<file path="src/rtl/decode_stage_hz_if.sv">
// Fetch/writeback/forwarding inputs and decode outputs of the decode stage.
interface decode_stage_hz_if #(
    parameter int unsigned XLEN = 16
);
    logic [15:0]     pc_in;
    logic [15:0]     ir_in;
    logic            valid_in;
    logic            wb_we;
    logic [2:0]      wb_addr;
    logic [XLEN-1:0] wb_data;
    logic            ex_we;
    logic            ex_is_load;
    logic [2:0]      ex_rd;
    logic            mem_we;
    logic [2:0]      mem_rd;
    logic [XLEN-1:0] mem_data;

    logic            stall;
    logic            redirect;
    logic [15:0]     redirect_pc;
    logic            id_valid;
    logic [15:0]     id_pc;
    logic [2:0]      opcode;
    logic [3:0]      func;
    logic [2:0]      rs1;
    logic [2:0]      rs2;
    logic [2:0]      rd;
    logic [XLEN-1:0] arg1;
    logic [XLEN-1:0] arg2;
    logic [XLEN-1:0] imm;

    modport slave (
        input  pc_in, ir_in, valid_in, wb_we, wb_addr, wb_data,
               ex_we, ex_is_load, ex_rd, mem_we, mem_rd, mem_data,
        output stall, redirect, redirect_pc, id_valid, id_pc, opcode, func,
               rs1, rs2, rd, arg1, arg2, imm
    );

    modport master (
        output pc_in, ir_in, valid_in, wb_we, wb_addr, wb_data,
               ex_we, ex_is_load, ex_rd, mem_we, mem_rd, mem_data,
        input  stall, redirect, redirect_pc, id_valid, id_pc, opcode, func,
               rs1, rs2, rd, arg1, arg2, imm
    );
endinterface

</file>
<file path="src/rtl/decode_stage_hz.sv">
// Decode stage: IF/ID register, bypassed register file, immediate generator,
// branch/jump resolution with MEM forwarding, and load/branch hazard stalls.
module decode_stage_hz #(
    parameter int unsigned XLEN     = 16,
    parameter int unsigned NREGS    = 8,
    parameter int unsigned LOAD_LAT = 1
) (
    input  logic             clk,
    input  logic             rst_n,
    decode_stage_hz_if.slave bus
);
    localparam logic [2:0] OP_ITYPE = 3'b001;
    localparam logic [2:0] OP_LOAD  = 3'b010;
    localparam logic [2:0] OP_STORE = 3'b011;
    localparam logic [2:0] OP_BEQ   = 3'b100;
    localparam logic [2:0] OP_BNE   = 3'b101;
    localparam logic [2:0] OP_BLT   = 3'b110;
    localparam logic [2:0] OP_JR    = 3'b111;

    logic [15:0]     r_pc;
    logic [15:0]     r_ir;
    logic            r_valid;
    logic [1:0]      r_cnt;
    logic [XLEN-1:0] r_regs [1:NREGS-1];

    logic [2:0]      w_op, w_rs1, w_rs2, w_rd;
    logic [3:0]      w_func;
    logic            w_is_br, w_is_jr;
    logic [XLEN-1:0] w_imm;
    logic [XLEN-1:0] w_rf1, w_rf2, w_rfd;
    logic [XLEN-1:0] w_rd1, w_rd2, w_rdd;
    logic [XLEN-1:0] w_f1, w_f2, w_fd;
    logic            w_src_hit, w_h_lu, w_h_br, w_hazard, w_stall;
    logic [2:0]      w_need;
    logic [1:0]      w_cnt_nxt;
    logic            w_taken, w_id_valid, w_redirect;
    logic [15:0]     w_target;

    assign w_op    = r_ir[2:0];
    assign w_rd    = r_ir[5:3];
    assign w_rs1   = r_ir[8:6];
    assign w_rs2   = r_ir[11:9];
    assign w_func  = r_ir[15:12];
    assign w_is_br = (w_op == OP_BEQ) || (w_op == OP_BNE) || (w_op == OP_BLT);
    assign w_is_jr = (w_op == OP_JR);

    // Immediate generator; branch offsets are halfword-scaled
    always_comb begin
        w_imm = '0;
        case (w_op)
            OP_ITYPE, OP_LOAD, OP_STORE, OP_JR:
                w_imm = {{(XLEN-7){r_ir[15]}}, r_ir[15:9]};
            OP_BEQ, OP_BNE, OP_BLT:
                w_imm = {{(XLEN-8){r_ir[15]}}, r_ir[15:12], r_ir[5:3], 1'b0};
            default: w_imm = '0;
        endcase
    end

    // Register array reads; addresses beyond NREGS and r0 read as zero
    always_comb begin
        w_rf1 = '0;
        w_rf2 = '0;
        w_rfd = '0;
        for (int unsigned i = 1; i < NREGS; i++) begin
            if (w_rs1 == 3'(i)) w_rf1 = r_regs[i];
            if (w_rs2 == 3'(i)) w_rf2 = r_regs[i];
            if (w_rd  == 3'(i)) w_rfd = r_regs[i];
        end
    end

    // Write-through bypass from writeback
    assign w_rd1 = (bus.wb_we && bus.wb_addr == w_rs1 && w_rs1 != 3'd0) ? bus.wb_data : w_rf1;
    assign w_rd2 = (bus.wb_we && bus.wb_addr == w_rs2 && w_rs2 != 3'd0) ? bus.wb_data : w_rf2;
    assign w_rdd = (bus.wb_we && bus.wb_addr == w_rd  && w_rd  != 3'd0) ? bus.wb_data : w_rfd;

    // MEM forwarding for compare/jump operands only; it overrides writeback
    assign w_f1 = (bus.mem_we && bus.mem_rd == w_rs1 && w_rs1 != 3'd0) ? bus.mem_data : w_rd1;
    assign w_f2 = (bus.mem_we && bus.mem_rd == w_rs2 && w_rs2 != 3'd0) ? bus.mem_data : w_rd2;
    assign w_fd = (bus.mem_we && bus.mem_rd == w_rd  && w_rd  != 3'd0) ? bus.mem_data : w_rdd;

    assign w_src_hit = w_is_jr ? (w_rd != 3'd0 && w_rd == bus.ex_rd)
                               : ((w_rs1 != 3'd0 && w_rs1 == bus.ex_rd) ||
                                  (w_rs2 != 3'd0 && w_rs2 == bus.ex_rd));
    assign w_h_lu = r_valid && !(w_is_br || w_is_jr) && bus.ex_is_load && w_src_hit;
    assign w_h_br = r_valid && (w_is_br || w_is_jr) && bus.ex_we && w_src_hit;
    assign w_need = w_h_br ? (bus.ex_is_load ? 3'(LOAD_LAT + 1) : 3'd1) : 3'(LOAD_LAT);

    // A new hazard is only considered once the previous bubble run is done
    assign w_hazard   = (r_cnt == 2'd0) && (w_h_lu || w_h_br);
    assign w_stall    = (r_cnt != 2'd0) || w_hazard;
    assign w_id_valid = r_valid && !w_stall;

    always_comb begin
        w_cnt_nxt = r_cnt;
        if (r_cnt != 2'd0)
            w_cnt_nxt = r_cnt - 2'd1;
        else if (w_hazard)
            w_cnt_nxt = 2'(w_need - 3'd1);
    end

    always_comb begin
        w_taken = 1'b0;
        case (w_op)
            OP_BEQ:  w_taken = (w_f1 == w_f2);
            OP_BNE:  w_taken = (w_f1 != w_f2);
            OP_BLT:  w_taken = ($signed(w_f1) < $signed(w_f2));
            default: w_taken = 1'b0;
        endcase
    end

    assign w_redirect = w_id_valid && (w_taken || w_is_jr);
    assign w_target   = w_is_jr ? 16'(w_fd + w_imm) : (r_pc + 16'(w_imm));

    // IF/ID register; a squashed slot keeps the fetched PC but no instruction
    always_ff @(posedge clk or negedge rst_n) begin
        if (!rst_n) begin
            r_pc    <= '0;
            r_ir    <= '0;
            r_valid <= 1'b0;
        end else if (!w_stall) begin
            r_pc <= bus.pc_in;
            if (w_redirect) begin
                r_ir    <= '0;
                r_valid <= 1'b0;
            end else begin
                r_ir    <= bus.ir_in;
                r_valid <= bus.valid_in;
            end
        end
    end

    always_ff @(posedge clk or negedge rst_n) begin
        if (!rst_n) r_cnt <= '0;
        else        r_cnt <= w_cnt_nxt;
    end

    always_ff @(posedge clk or negedge rst_n) begin
        if (!rst_n) begin
            for (int unsigned i = 1; i < NREGS; i++) r_regs[i] <= '0;
        end else begin
            for (int unsigned i = 1; i < NREGS; i++)
                if (bus.wb_we && bus.wb_addr == 3'(i)) r_regs[i] <= bus.wb_data;
        end
    end

    assign bus.stall       = w_stall;
    assign bus.redirect    = w_redirect;
    assign bus.redirect_pc = w_redirect ? w_target : 16'd0;
    assign bus.id_valid    = w_id_valid;
    assign bus.id_pc       = r_pc;
    assign bus.opcode      = w_op;
    assign bus.func        = w_func;
    assign bus.rs1         = w_rs1;
    assign bus.rs2         = w_rs2;
    assign bus.rd          = w_rd;
    assign bus.arg1        = w_rd1;
    assign bus.arg2        = w_rd2;
    assign bus.imm         = w_imm;
endmodule

</file>
<file path="src/flat_wrapper.sv">
// flat-port wrapper written by rule: the top's interface ports become plain ports
module decode_stage_hz_flat 
#(
    parameter int unsigned XLEN     = 16,
    parameter int unsigned NREGS    = 8,
    parameter int unsigned LOAD_LAT = 1
)
  (clk, rst_n, bus_pc_in, bus_ir_in, bus_valid_in, bus_wb_we, bus_wb_addr, bus_wb_data, bus_ex_we, bus_ex_is_load, bus_ex_rd, bus_mem_we, bus_mem_rd, bus_mem_data, bus_stall, bus_redirect, bus_redirect_pc, bus_id_valid, bus_id_pc, bus_opcode, bus_func, bus_rs1, bus_rs2, bus_rd, bus_arg1, bus_arg2, bus_imm);
  decode_stage_hz_if #(.XLEN(XLEN)) bus_i ();
  input  logic clk;
  input  logic rst_n;
  input wire logic [$bits(bus_i.pc_in)-1:0] bus_pc_in;
  input wire logic [$bits(bus_i.ir_in)-1:0] bus_ir_in;
  input wire logic [$bits(bus_i.valid_in)-1:0] bus_valid_in;
  input wire logic [$bits(bus_i.wb_we)-1:0] bus_wb_we;
  input wire logic [$bits(bus_i.wb_addr)-1:0] bus_wb_addr;
  input wire logic [$bits(bus_i.wb_data)-1:0] bus_wb_data;
  input wire logic [$bits(bus_i.ex_we)-1:0] bus_ex_we;
  input wire logic [$bits(bus_i.ex_is_load)-1:0] bus_ex_is_load;
  input wire logic [$bits(bus_i.ex_rd)-1:0] bus_ex_rd;
  input wire logic [$bits(bus_i.mem_we)-1:0] bus_mem_we;
  input wire logic [$bits(bus_i.mem_rd)-1:0] bus_mem_rd;
  input wire logic [$bits(bus_i.mem_data)-1:0] bus_mem_data;
  output wire logic [$bits(bus_i.stall)-1:0] bus_stall;
  output wire logic [$bits(bus_i.redirect)-1:0] bus_redirect;
  output wire logic [$bits(bus_i.redirect_pc)-1:0] bus_redirect_pc;
  output wire logic [$bits(bus_i.id_valid)-1:0] bus_id_valid;
  output wire logic [$bits(bus_i.id_pc)-1:0] bus_id_pc;
  output wire logic [$bits(bus_i.opcode)-1:0] bus_opcode;
  output wire logic [$bits(bus_i.func)-1:0] bus_func;
  output wire logic [$bits(bus_i.rs1)-1:0] bus_rs1;
  output wire logic [$bits(bus_i.rs2)-1:0] bus_rs2;
  output wire logic [$bits(bus_i.rd)-1:0] bus_rd;
  output wire logic [$bits(bus_i.arg1)-1:0] bus_arg1;
  output wire logic [$bits(bus_i.arg2)-1:0] bus_arg2;
  output wire logic [$bits(bus_i.imm)-1:0] bus_imm;
  assign bus_i.pc_in = bus_pc_in;
  assign bus_i.ir_in = bus_ir_in;
  assign bus_i.valid_in = bus_valid_in;
  assign bus_i.wb_we = bus_wb_we;
  assign bus_i.wb_addr = bus_wb_addr;
  assign bus_i.wb_data = bus_wb_data;
  assign bus_i.ex_we = bus_ex_we;
  assign bus_i.ex_is_load = bus_ex_is_load;
  assign bus_i.ex_rd = bus_ex_rd;
  assign bus_i.mem_we = bus_mem_we;
  assign bus_i.mem_rd = bus_mem_rd;
  assign bus_i.mem_data = bus_mem_data;
  assign bus_stall = bus_i.stall;
  assign bus_redirect = bus_i.redirect;
  assign bus_redirect_pc = bus_i.redirect_pc;
  assign bus_id_valid = bus_i.id_valid;
  assign bus_id_pc = bus_i.id_pc;
  assign bus_opcode = bus_i.opcode;
  assign bus_func = bus_i.func;
  assign bus_rs1 = bus_i.rs1;
  assign bus_rs2 = bus_i.rs2;
  assign bus_rd = bus_i.rd;
  assign bus_arg1 = bus_i.arg1;
  assign bus_arg2 = bus_i.arg2;
  assign bus_imm = bus_i.imm;
  decode_stage_hz #(.XLEN(XLEN), .NREGS(NREGS), .LOAD_LAT(LOAD_LAT)) u_core (.clk(clk), .rst_n(rst_n), .bus(bus_i));
endmodule
</file>
<file path="config.mk">
export PLATFORM = ihp-sg13g2
export DESIGN_NAME = decode_stage_hz_flat
export DESIGN_NICKNAME = d
export VERILOG_FILES = /design/src/rtl/decode_stage_hz_if.sv /design/src/rtl/decode_stage_hz.sv /design/src/flat_wrapper.sv
export SDC_FILE = /design/constraint.sdc
export NUM_CORES = 1
export LEC_CHECK = 0
export BUFFER_PORTS_ARGS = -buffer_cell sg13g2_buf_2
export CAP_MARGIN = 20
export CORE_MARGIN = 22
export CORE_UTILIZATION = 45
export CTS_CLUSTER_SIZE = 5
export DETAILED_ROUTE_END_ITERATION = 8
export PLACE_DENSITY = 0.79
export RECOVER_POWER = 50
export SETUP_SLACK_MARGIN = 0.02
export SLEW_MARGIN = 20
export SYNTH_ARGS = -nofsm -noshare
export SYNTH_HDL_FRONTEND = slang
export SYNTH_SLANG_ARGS = --single-unit
</file>
<file path="constraint.sdc">
create_clock -name clk -period 3.1 [get_ports clk]
set_input_delay 0.62 -clock clk [delete_from_list [all_inputs] [get_ports clk]]
set_output_delay 0.62 -clock clk [all_outputs]
set_load 0.05 [all_outputs]
</file>
==> flow_summary.json, run 1 <==
{
  "diodes": 0,
  "drt-total-wl_um": 68800,
  "drc": 0,
  "utilization_pct": 58.20,
  "power_density_nw_per_um2": 484.4,
  "syn_area_um2": 22220,
  "start_kind": "input pin",
  "portBuffers": 178,
  "grt_pass1_vias": 12901,
  "cts_root_buf": "buf_8",
  "coreArea_um2": 48620,
  "path_max_fanout": 6,
  "grt_overflow": 0,
  "drv_fanout": 1,
  "place.gp.congestion": 0.5657,
  "grt_setup_unrepaired": "yes",
  "dp_worst_setup_slack_ns": -0.4999,
  "violations": "fanout limit, setup timing",
  "final_cell_mix": "buf_1 (362), mux2_1 (218), buf_2 (207)",
  "finalClockSkew_ns": 0.007192,
  "ir_drop_v": 0.008878,
  "instances_no_fill": 1899,
  "cap_violations": 0,
  "wire_per_inst_um": 36.23,
  "avgSynthCellArea_um2": 16.28,
  "hold_violations": 0,
  "nets": 1967,
  "ys_seq_area_share_pct": 32.42,
  "fin_crit_sh_pct": 113.7,
  "synthToLayoutAreaGrowth_pct": 27.35,
  "well_tap_count": 0,
  "reg2regPathDepth": 21,
  "dr.first_iter.drc_count": 1383,
  "total_power_mw": 13.71,
  "place_hpwl_um": 53350,
  "cts_hold_buf": 0,
  "fmax_mhz": 283.7,
  "synth-seq-cells": 147,
  "grt_pass1_wl_um": 99890,
  "hold-worst-slack_ns": 0.2711,
  "crit_type": "in -> out",
  "worst_slack_ns": -0.4244,
  "finalCriticalPeriod_ns": 3.524,
  "clk_path_buf_depth": 3,
  "p_leak_nw": 1525,
  "final_cell_area_um2": 28290,
  "cts-htree-levels": 5,
  "drive_gt1_share_pct": 22.70,
  "grt_util_all_layers_pct": 12.53,
  "slew_viol_final": 0,
  "finalSetupViolCount": 17,
  "hold_class": "reg -> reg",
  "yosysWarnings": 1,
  "clkLatencyLatePin_ns": 0.38,
  "die_w_um": 266.2,
  "cp.arrival_ns": 2.90,
  "ant_nets": 0,
  "dieArea_um2": 70860,
  "die_y_um": 266.2,
  "worstSetupEndpointType": "output port",
  "cts.sinks": 147,
  "worst_pin_slew_ns": 0.4690,
  "path_clk_slew_ns": 0.03,
  "initial_utilization_pct": 45.70,
  "status": "complete, but fails checks",
  "holdPathStages": 1,
  "yosysUniqueCellTypes": 42,
  "slowest_stage": "and4_2",
  "io_pins": 179,
  "slowest_delay_ns": 0.24,
  "cts_buffers": 49,
  "fin_setup_tns_ns": -6.255,
  "crit_required_ns": 2.48,
  "crit_cells": 20,
  "place_area_um2": 25580,
  "synth_nets": 1445,
  "rows": 58,
  "dr.pass1.iters": 5,
  "layout_commonest_cell": "buf_1",
  "crit_path_cell_trace": "buf_4 > xnor2_1 > and4_2 > buf_1 > a21oi_2 > or2_1 > a221oi_1 > buf_2 > buf_2 > and2_2 > nand2_2 > a221oi_1 > buf_1 > or3_1 > a221oi_1 > nand3_1 > buf_1 > a21oi_1 > nor3_2 > buf_8",
  "cts_tree": "done",
  "grt_start_max_net_pins": 17,
  "crit_family": "simple AND/OR/NAND/NOR gates",
  "post_drt_via_cell_ratio": 7.081,
  "placedCellCount": 1785,
  "dr_total_vias": 13447,
  "critical_path_buf_inv_count": 7,
  "slew_headroom_pct": 81.30,
  "synth_cells": 1365,
  "antenna_found_initial": 0
}
[path summary, 6_finish.rpt]
check	start	to	slack, ns
min in group asynchronous	rst_n	u_core.r_regs[12]	0.65
worst min-delay path	u_core.r_cnt[0]	u_core.r_cnt[0]	0.27
worst max-delay path	bus_wb_addr[0]	bus_redirect_pc[9]	-0.42
max in group asynchronous	rst_n	u_core.r_regs[11]	1.60
worst max register to register	u_core.r_ir[10]	u_core.r_ir[7]	0.17
worst min register to register	u_core.r_cnt[0]	u_core.r_cnt[0]	0.27
[where the power goes]
| part | switching [mW] | internal (mW) |
|---|---|---|
| registers | 0.371 | 3.12 |
| logic | 4.41 | 3.52 |
| clock network | 0.738 | 1.55 |
| total | 5.52 | 8.19 |
[routing by layer]
metal | vias to the layer above | GRT usage [%] | wire length (um)
Metal1 | 6072 | - | -
Metal2 | 6256 | 30.39 | 31090
Metal3 | 1097 | 18.45 | 28780
Metal4 | 22 | 2.874 | 8763
Metal5 | - | 0 | 168
[kinds of logic (layout without fill, tap and decap cells)]
kind of cell	Yosys count	count (layout)	synth area share, %
AND/OR/NAND/NOR	407	407	16.66
flip-flops	147	147	32.42
AO/OA/AOI/OAI	288	288	13.56
buffers and inverters	219	753	10.15
XOR/XNOR	36	36	2.352
multiplexers	268	268	24.86
[registers in the layout, indices dropped and copies added (netlist names)]
register / flops
u_core.r_cnt: 2
u_core.r_valid: 1
u_core.bus.id_pc: 16
u_core.r_regs: 112
u_core.r_ir: 16
[synthesized netlist by cell type, drive strengths merged]
| cell | instances | area (um^2) |
|---|---|---|
| mux2 | 235 | 4266 |
| buf | 173 | 1994 |
| dfrbpq | 147 | 7201 |
| o21ai | 113 | 1025 |
| nand2 | 99 | 733.0 |
| nor2 | 80 | 584.2 |
| a21oi | 67 | 645.9 |
| a22oi | 51 | 553.3 |
| inv | 46 | 261.3 |
| a221oi | 34 | 493.5 |
| mux4 | 33 | 1257 |
| and2 | 32 | 290.3 |
| nand3 | 31 | 281.2 |
| nor2b | 30 | 272.2 |
| nor3 | 27 | 274.0 |
| nand2b | 26 | 241.3 |
| xnor2 | 24 | 348.4 |
| a21o | 23 | 293.9 |
| or3 | 17 | 217.7 |
| or2 | 16 | 145.2 |
| xor2 | 12 | 174.2 |
| and3 | 11 | 139.7 |
| nor4 | 11 | 185.1 |
| nand3b | 10 | 127.0 |
| nand4 | 10 | 108.9 |
| and4 | 6 | 87.09 |
| or4 | 1 | 14.52 |
[worst reg2reg max path, delay by kind of cell (launching register included)]
family	cells	stage delay, ns
multiplexers	3	0.46
AND/OR/NAND/NOR	6	0.89
buffers and inverters	8	0.82
flip-flops	1	0.20
AO/OA/AOI/OAI	4	0.43
[timing repair]
item	in CTS	in global routing
setup endpoints to repair	17	19
gates resized for setup	101	24
gates cloned	0	0
pin swaps	48	35
setup buffers	35	17
[final cells by class]
class / count / area [um^2]
Clock inverter: 13 / 70.76
Clock buffer: 50 / 1511
Timing Repair Buffer: 644 / 6240
Sequential cell: 147 / 7223
Fill cell: 2408 / 20320
Multi-Input combinational cell: 999 / 12980
Inverter: 46 / 270.3
Power figures use the tool's default switching activity.
==> run 2, diff against run 1 <==
--- a/config.mk
+++ b/config.mk
@@ -5,13 +5,14 @@
 export SDC_FILE = /design/constraint.sdc
 export NUM_CORES = 1
 export LEC_CHECK = 0
+export ABC_AREA = 1
 export BUFFER_PORTS_ARGS = -buffer_cell sg13g2_buf_2
 export CAP_MARGIN = 20
 export CORE_MARGIN = 22
 export CORE_UTILIZATION = 45
 export CTS_CLUSTER_SIZE = 5
 export DETAILED_ROUTE_END_ITERATION = 8
-export PLACE_DENSITY = 0.79
+export PLACE_DENSITY = 0.78
 export RECOVER_POWER = 50
 export SETUP_SLACK_MARGIN = 0.02
 export SLEW_MARGIN = 20
==> constraint.sdc (replaced) <==
create_clock -name clk -period 4 [get_ports clk]
set_input_delay 0.8 -clock clk [delete_from_list [all_inputs] [get_ports clk]]
set_output_delay 0.8 -clock clk [all_outputs]
set_load 0.05 [all_outputs]
==> run 2 against run 1 <==
Compared with the run above:
- the run ends with fanout limit unresolved
- worst hold slack improved by 0.017 ns
- routed wire length shrank 13%
- design area down 16%
- setup slack better by 0.50 ns
- clock power fell by 23%
- power decreased by 49%
- area after synthesis down 13%
- cell count down 2.3%
- count of clock-buffer cells in the layout down 1
- register-to-register slack improved by 0.64 ns
- flip-flop and latch count unchanged
- critical path depth rose by 1
- critical path type unchanged
- largest power group unchanged
- highest routed layer unchanged
==> flow_summary.json, run 2 <==
{
  "switching_share_pct": 36.58,
  "place.gp.congestion": 0.5949,
  "violations": "fanout limit",
  "fin_crit_sh_pct": 98.08,
  "cts_hold_buf": 0,
  "yosysTopAreaCellShare_pct": 37.27,
  "final_cell_area_um2": 23720,
  "synth_nets": 1573,
  "grt_start_max_net_pins": 17,
  "placedCellCount": 1747,
  "utilization_pct": 56.16,
  "drc": 0,
  "dp_worst_setup_slack_ns": -0.009977,
  "yosysWarnings": 1,
  "worstSetupEndpointType": "output port",
  "multi_input_area_um2": 10470,
  "slew_viol_final": 0,
  "die_w_um": 251.2,
  "hold-worst-slack_ns": 0.2886,
  "grt_pass1_wl_um": 87770,
  "yosys-top-cells-count": "nand2_1 (343), o21ai_1 (178), dfrbpq_1 (147)",
  "p_leak_nw": 1316,
  "hold_class": "reg -> reg",
  "finalClockSkew_ns": 0.006027,
  "worst_pin_slew_ns": 0.4200,
  "dr.pass1.iters": 5,
  "synth_ff_type": "dfrbpq_1",
  "internal_power_mw": 4.404,
  "worst_slack_ns": 0.07666,
  "path_max_fanout": 7,
  "crit_type": "in -> out",
  "drive_gt1_share_pct": 20.16,
  "yosysUniqueCellTypes": 36,
  "drt-total-wl_um": 60130,
  "well_tap_count": 0,
  "path_clk_slew_ns": 0.02,
  "ant_nets": 0,
  "avgSynthCellArea_um2": 12.95,
  "synth_area_leaders": "dfrbpq_1 (37%), nand2_1 (13%), o21ai_1 (8.4%)",
  "dr.first_iter.drc_count": 1305,
  "finalSetupViolCount": 0,
  "dr_total_vias": 12803,
  "syn_area_um2": 19330,
  "layout_commonest_cell": "nand2_1",
  "rows": 54,
  "status": "complete, but fails checks",
  "yosysTopAreaCell": "dfrbpq_1",
  "die_y_um": 251.2,
  "yosysMostFrequentCell": "nand2_1",
  "nets": 1924,
  "grt_util_all_layers_pct": 12.26,
  "hold_violations": 0,
  "post_drt_via_cell_ratio": 6.902,
  "grt_setup_unrepaired": "yes",
  "instances_no_fill": 1855,
  "finalCriticalPeriod_ns": 3.923,
  "antenna_found_initial": 0,
  "dieArea_um2": 63120,
  "grt_pass1_vias": 11832,
  "largest_reg_flops": 112,
  "fillers": 2349,
  "coreArea_um2": 42230,
  "ys_seq_area_share_pct": 37.27,
  "drv_fanout": 1,
  "cts_tree": "done",
  "ir_drop_v": 0.008522,
  "p_sw_mw": 2.541,
  "clkLatencyLatePin_ns": 0.37,
  "place_area_um2": 21210,
  "grt_overflow": 0,
  "cap_violations": 0,
  "portBuffers": 178,
  "synthToLayoutAreaGrowth_pct": 22.71,
  "synth-seq-cells": 147,
  "cts.sinks": 147,
  "slew_headroom_pct": 83.25,
  "io_pins": 179,
  "initial_utilization_pct": 45.77,
  "place_hpwl_um": 46970,
  "crit_required_ns": 3.20,
  "wire_per_inst_um": 32.41,
  "cts-htree-levels": 5,
  "rrSetupSlack_ns": 0.81,
  "regArea_um2": 7214,
  "synth_cells": 1493,
  "diodes": 0,
  "combPwrFrac_pct": 38.0,
  "cts_buffers": 49,
  "seq_power_share_pct": 36.7,
  "final_cell_mix": "nand2_1 (332), buf_1 (192), o21ai_1 (178)",
  "start_kind": "input pin",
  "clk_path_buf_depth": 3,
  "cp.arrival_ns": 3.12,
  "cts_root_buf": "buf_8",
  "pwr-share-clk_pct": 25.3,
  "largest-register": "u_core.r_regs",
  "power_density_nw_per_um2": 292.9,
  "fmax_mhz": 254.9
}
run 2: cell types whose count changed after synthesis, sizes merged, moves of 49 or more:
cell,previous run,this run
inv,46,120
buf,173,100
a22oi,51,101
nand2,99,372
o21ai,113,178
nor2,80,129
mux2,235,12
run 2: metrics by stage:
stage	setup TNS [ns]	power (mW)
4_1_cts	0	6.724
3_3_place_gp	0	4.908
2_1_floorplan	-0.06623	4.193
6_report	0	6.946
5_1_grt	-0.8671	7.219
3_5_place_dp	-0.01334	4.952
run 2: cell type report:
class | instances | area share (%)
clock buffers | 49 | 6.342
clock inverters | 13 | 0.2984
inverters | 120 | 3.007
multi-input cells | 1126 | 44.15
flip-flops and latches | 147 | 30.42
repair buffers | 400 | 15.78
run 2: final timing paths:
check	startpoint	endpoint	cells after the start
min reg2reg	u_core.r_cnt[1]	u_core.r_cnt[1]	2
min	u_core.r_cnt[1]	u_core.r_cnt[1]	2
max reg2reg	u_core.r_ir[6]	u_core.r_ir[4]	25
max in group asynchronous	rst_n	u_core.r_regs[33]	5
max	bus_wb_addr[2]	bus_redirect_pc[12]	21
min in group asynchronous	rst_n	u_core.r_regs[13]	1
run 2: logic make-up (layout without fill, tap and decap cells):
family	count (synthesis)	count (layout)	synth area share, %
AOI/OAI and AO/OA	390	390	20.25
xor gates and xnor gates	31	31	2.329
buffers and inverters	220	582	9.193
DFF	147	147	37.27
muxes	12	12	1.127
and+or+nand+nor	693	693	29.83
run 2: metal layers:
layer	vias to the layer above	track usage, %	routed length (um)	share of wire, %
Metal1	5881	-	-	-
Metal2	5828	29.04	26510	44
Metal3	1011	19.47	25970	43
Metal4	83	1.655	7107	12
Metal5	-	0.07760	536	0.89
run 2: power by group through the flow:
stage,sequential [mW],clock [mW],combinational [mW]
6_report,2.55,1.76,2.64
5_1_grt,2.57,1.82,2.83
3_5_place_dp,2.54,0,2.41
2_1_floorplan,2.53,0,1.66
4_1_cts,2.53,1.75,2.44
3_3_place_gp,2.54,0,2.37
run 2: what timing repair did:
item	CTS	global route
resized for setup	8	98
setup buffers	5	42
pin swaps	4	33
setup endpoints to repair	12	17
endpoints found under the hold margin	0	0
run 2: worst max-delay path, stage by stage:
cell and delay (ns):
buf_16 0.06, o21ai_1 0.11, nand4_1 0.21, buf_8 0.14, buf_8 0.08, buf_8 0.08
nand2_2 0.04, o21ai_1 0.08, o21ai_1 0.17, inv_1 0.06, a22oi_1 0.11, buf_1 0.10
nand4_1 0.11, nand2b_1 0.12, nor4_2 0.21, nor2_2 0.09, nand2_2 0.05, nand2b_2 0.09
buf_8 0.11, nor3_2 0.15, buf_8 0.13
==> run 3, diff against run 2 <==
--- a/config.mk
+++ b/config.mk
@@ -8,12 +8,12 @@
 export ABC_AREA = 1
 export BUFFER_PORTS_ARGS = -buffer_cell sg13g2_buf_2
 export CAP_MARGIN = 20
+export CORE_ASPECT_RATIO = 0.7
 export CORE_MARGIN = 22
 export CORE_UTILIZATION = 45
 export CTS_CLUSTER_SIZE = 5
 export DETAILED_ROUTE_END_ITERATION = 8
 export PLACE_DENSITY = 0.78
-export RECOVER_POWER = 50
 export SETUP_SLACK_MARGIN = 0.02
 export SLEW_MARGIN = 20
 export SYNTH_ARGS = -nofsm -noshare
==> run 3 against run 2 <==
Compared with the run above:
- the run still ends with fanout limit unresolved
- clock skew is 0.0016 ns higher
- combinational power is 2% higher
- count of clock-buffer cells in the layout stayed put
- setup slack worse by 0.033 ns
- power is 0.86% higher
- largest power group unchanged
- sequential power hardly changed
- critical endpoint is now bus_arg1[4]
==> flow_summary.json, run 3 (synthesis gave the netlist of run 2 again) <==
{
  "status": "complete, but fails checks",
  "violations": "fanout limit",
  "portBuffers": 178,
  "cts_hold_buf": 0,
  "place.gp.congestion": 0.6021,
  "dp_worst_setup_slack_ns": 0.06645,
  "hold-worst-slack_ns": 0.2847,
  "worstSetupEndpointType": "output port",
  "cap_violations": 0,
  "largest-register": "u_core.r_regs",
  "path_max_fanout": 8,
  "r2r-start": "u_core.r_ir[8]",
  "slew_headroom_pct": 82.49,
  "wire_per_inst_um": 32.59,
  "worst_pin_slew_ns": 0.4391,
  "final_cell_mix": "nand2_1 (323), buf_1 (219), buf_2 (195)",
  "crit_family": "buffers and inverters",
  "cts_root_buf": "buf_8",
  "nets": 1965,
  "antenna_found_initial": 0,
  "holdPathStages": 2,
  "drt-total-wl_um": 61790,
  "grt_util_all_layers_pct": 12.08,
  "path_clk_slew_ns": 0.03,
  "die_y_um": 217.4,
  "post_drt_via_cell_ratio": 6.766,
  "ir_drop_v": 0.005989,
  "ant_nets": 0,
  "reg2reg_to": "u_core.r_ir[5]",
  "crit_required_ns": 3.20,
  "total_power_mw": 7.006,
  "metal3_length_um": 28440,
  "dr_total_vias": 12829,
  "p_leak_nw": 1294,
  "drc": 0,
  "dr.first_iter.drc_count": 1071,
  "crit_type": "in -> out",
  "crit_cells": 26,
  "initial_utilization_pct": 45.96,
  "grt_overflow": 0,
  "start_kind": "input pin",
  "grt_pass1_wl_um": 87900,
  "cts_tree": "done",
  "largest_reg_flops": 112,
  "finalSetupViolCount": 0,
  "cp.arrival_ns": 3.16,
  "critical_path_buf_inv_count": 23,
  "io_pins": 179,
  "grt_pass1_vias": 11992,
  "clkLatencyLatePin_ns": 0.38,
  "rows": 45,
  "grt_setup_unrepaired": "yes",
  "power_density_nw_per_um2": 293.4,
  "min_from": "u_core.r_cnt[1]",
  "well_tap_count": 0,
  "slowest_delay_ns": 0.19,
  "fmax_mhz": 252.8,
  "coreArea_um2": 42050,
  "slew_viol_final": 0,
  "finalCriticalPeriod_ns": 3.956,
  "drive_gt1_share_pct": 20.78,
  "rrSetupSlack_ns": 0.93,
  "die_w_um": 291.7,
  "dr.pass1.iters": 5,
  "worst_slack_ns": 0.04404,
  "slowest_stage": "o21ai_1",
  "cts-htree-levels": 5,
  "grt_start_max_net_pins": 17,
  "reg2regPathDepth": 24,
  "layout_commonest_cell": "nand2_1",
  "finalClockSkew_ns": 0.007580,
  "diodes": 0,
  "hold_violations": 0,
  "drt-metal2-wl_um": 26190,
  "drv_fanout": 1,
  "utilization_pct": 56.79,
  "synthToLayoutAreaGrowth_pct": 23.54,
  "place_hpwl_um": 48340,
  "hold_class": "reg -> reg",
  "cts.sinks": 147,
  "clk_path_buf_depth": 3,
  "fin_crit_sh_pct": 98.90,
  "cts_buffers": 49,
  "wl_metal4_um": 5895,
  "dieArea_um2": 63410,
  "hold_path_end": "u_core.r_cnt[1]",
  "cpMostUsedCell": "buf_1"
}
[run 3: cell types whose count changed in the layout (fill, tap and decap cells not counted), sizes merged]
cell,change
buf,+41
[run 3: stage by stage]
| stage | setup TNS, ns | instance area, um^2 | std cells |
|---|---|---|---|
| final | 0 | 23880 | 1896 |
| after detailed placement | 0 | 21230 | 1748 |
| after global routing | -1.166 | 23880 | 1896 |
| after global placement | 0 | 21230 | 1748 |
| after floorplan | -0.06623 | 19360 | 1493 |
| after CTS | 0 | 22820 | 1810 |
[run 3: cell type report]
class                   instances  area [um^2]
flip-flops and latches        147         7214
clock buffers                  49         1504
clock inverters                13        70.76
fillers                      2346        18170
repair buffers                441         3903
multi-input cells            1126        10470
inverters                     120        714.9
[run 3: worst max path at each step]
stage / from / to / slack [ns]
3_5_place_dp: bus_wb_we / bus_redirect_pc[8] / 0.07
6_report: bus_wb_addr[2] / bus_arg1[4] / 0.04
3_3_place_gp: bus_wb_we / bus_redirect_pc[11] / 0.08
2_1_floorplan: bus_wb_addr[2] / bus_redirect_pc[1] / -0.01
5_1_grt: bus_wb_addr[2] / bus_redirect_pc[8] / -0.10
4_1_cts: u_core.r_ir[3] / bus_redirect_pc[15] / 0.04
[run 3: what timing repair did]
item / CTS / global route
setup endpoints to repair: 3 / 17
setup buffers: 0 / 86
pin swaps: 0 / 49
resized for setup: 6 / 95
gates cloned: 0 / 0
[run 3: tightest hold or removal path: stages, from the launching register on]
cell and delay (ns):
dfrbpq_1 0.18, nand2_1 0.04, inv_1 0.03
[run 3: metal layers]
layer	share of wire, %	up-vias	GRT usage [%]
Metal5	2.0	-	0.7124
Metal4	9.5	74	0.8186
Metal3	46	957	20.74
Metal2	42	5846	26.59
Metal1	-	5952	-
[run 3: report_power, final]
part,switching [mW],total [mW],internal (mW)
clock,0.561,1.76,1.20
sequential,0.231,2.55,2.32
combinational,1.79,2.70,0.908
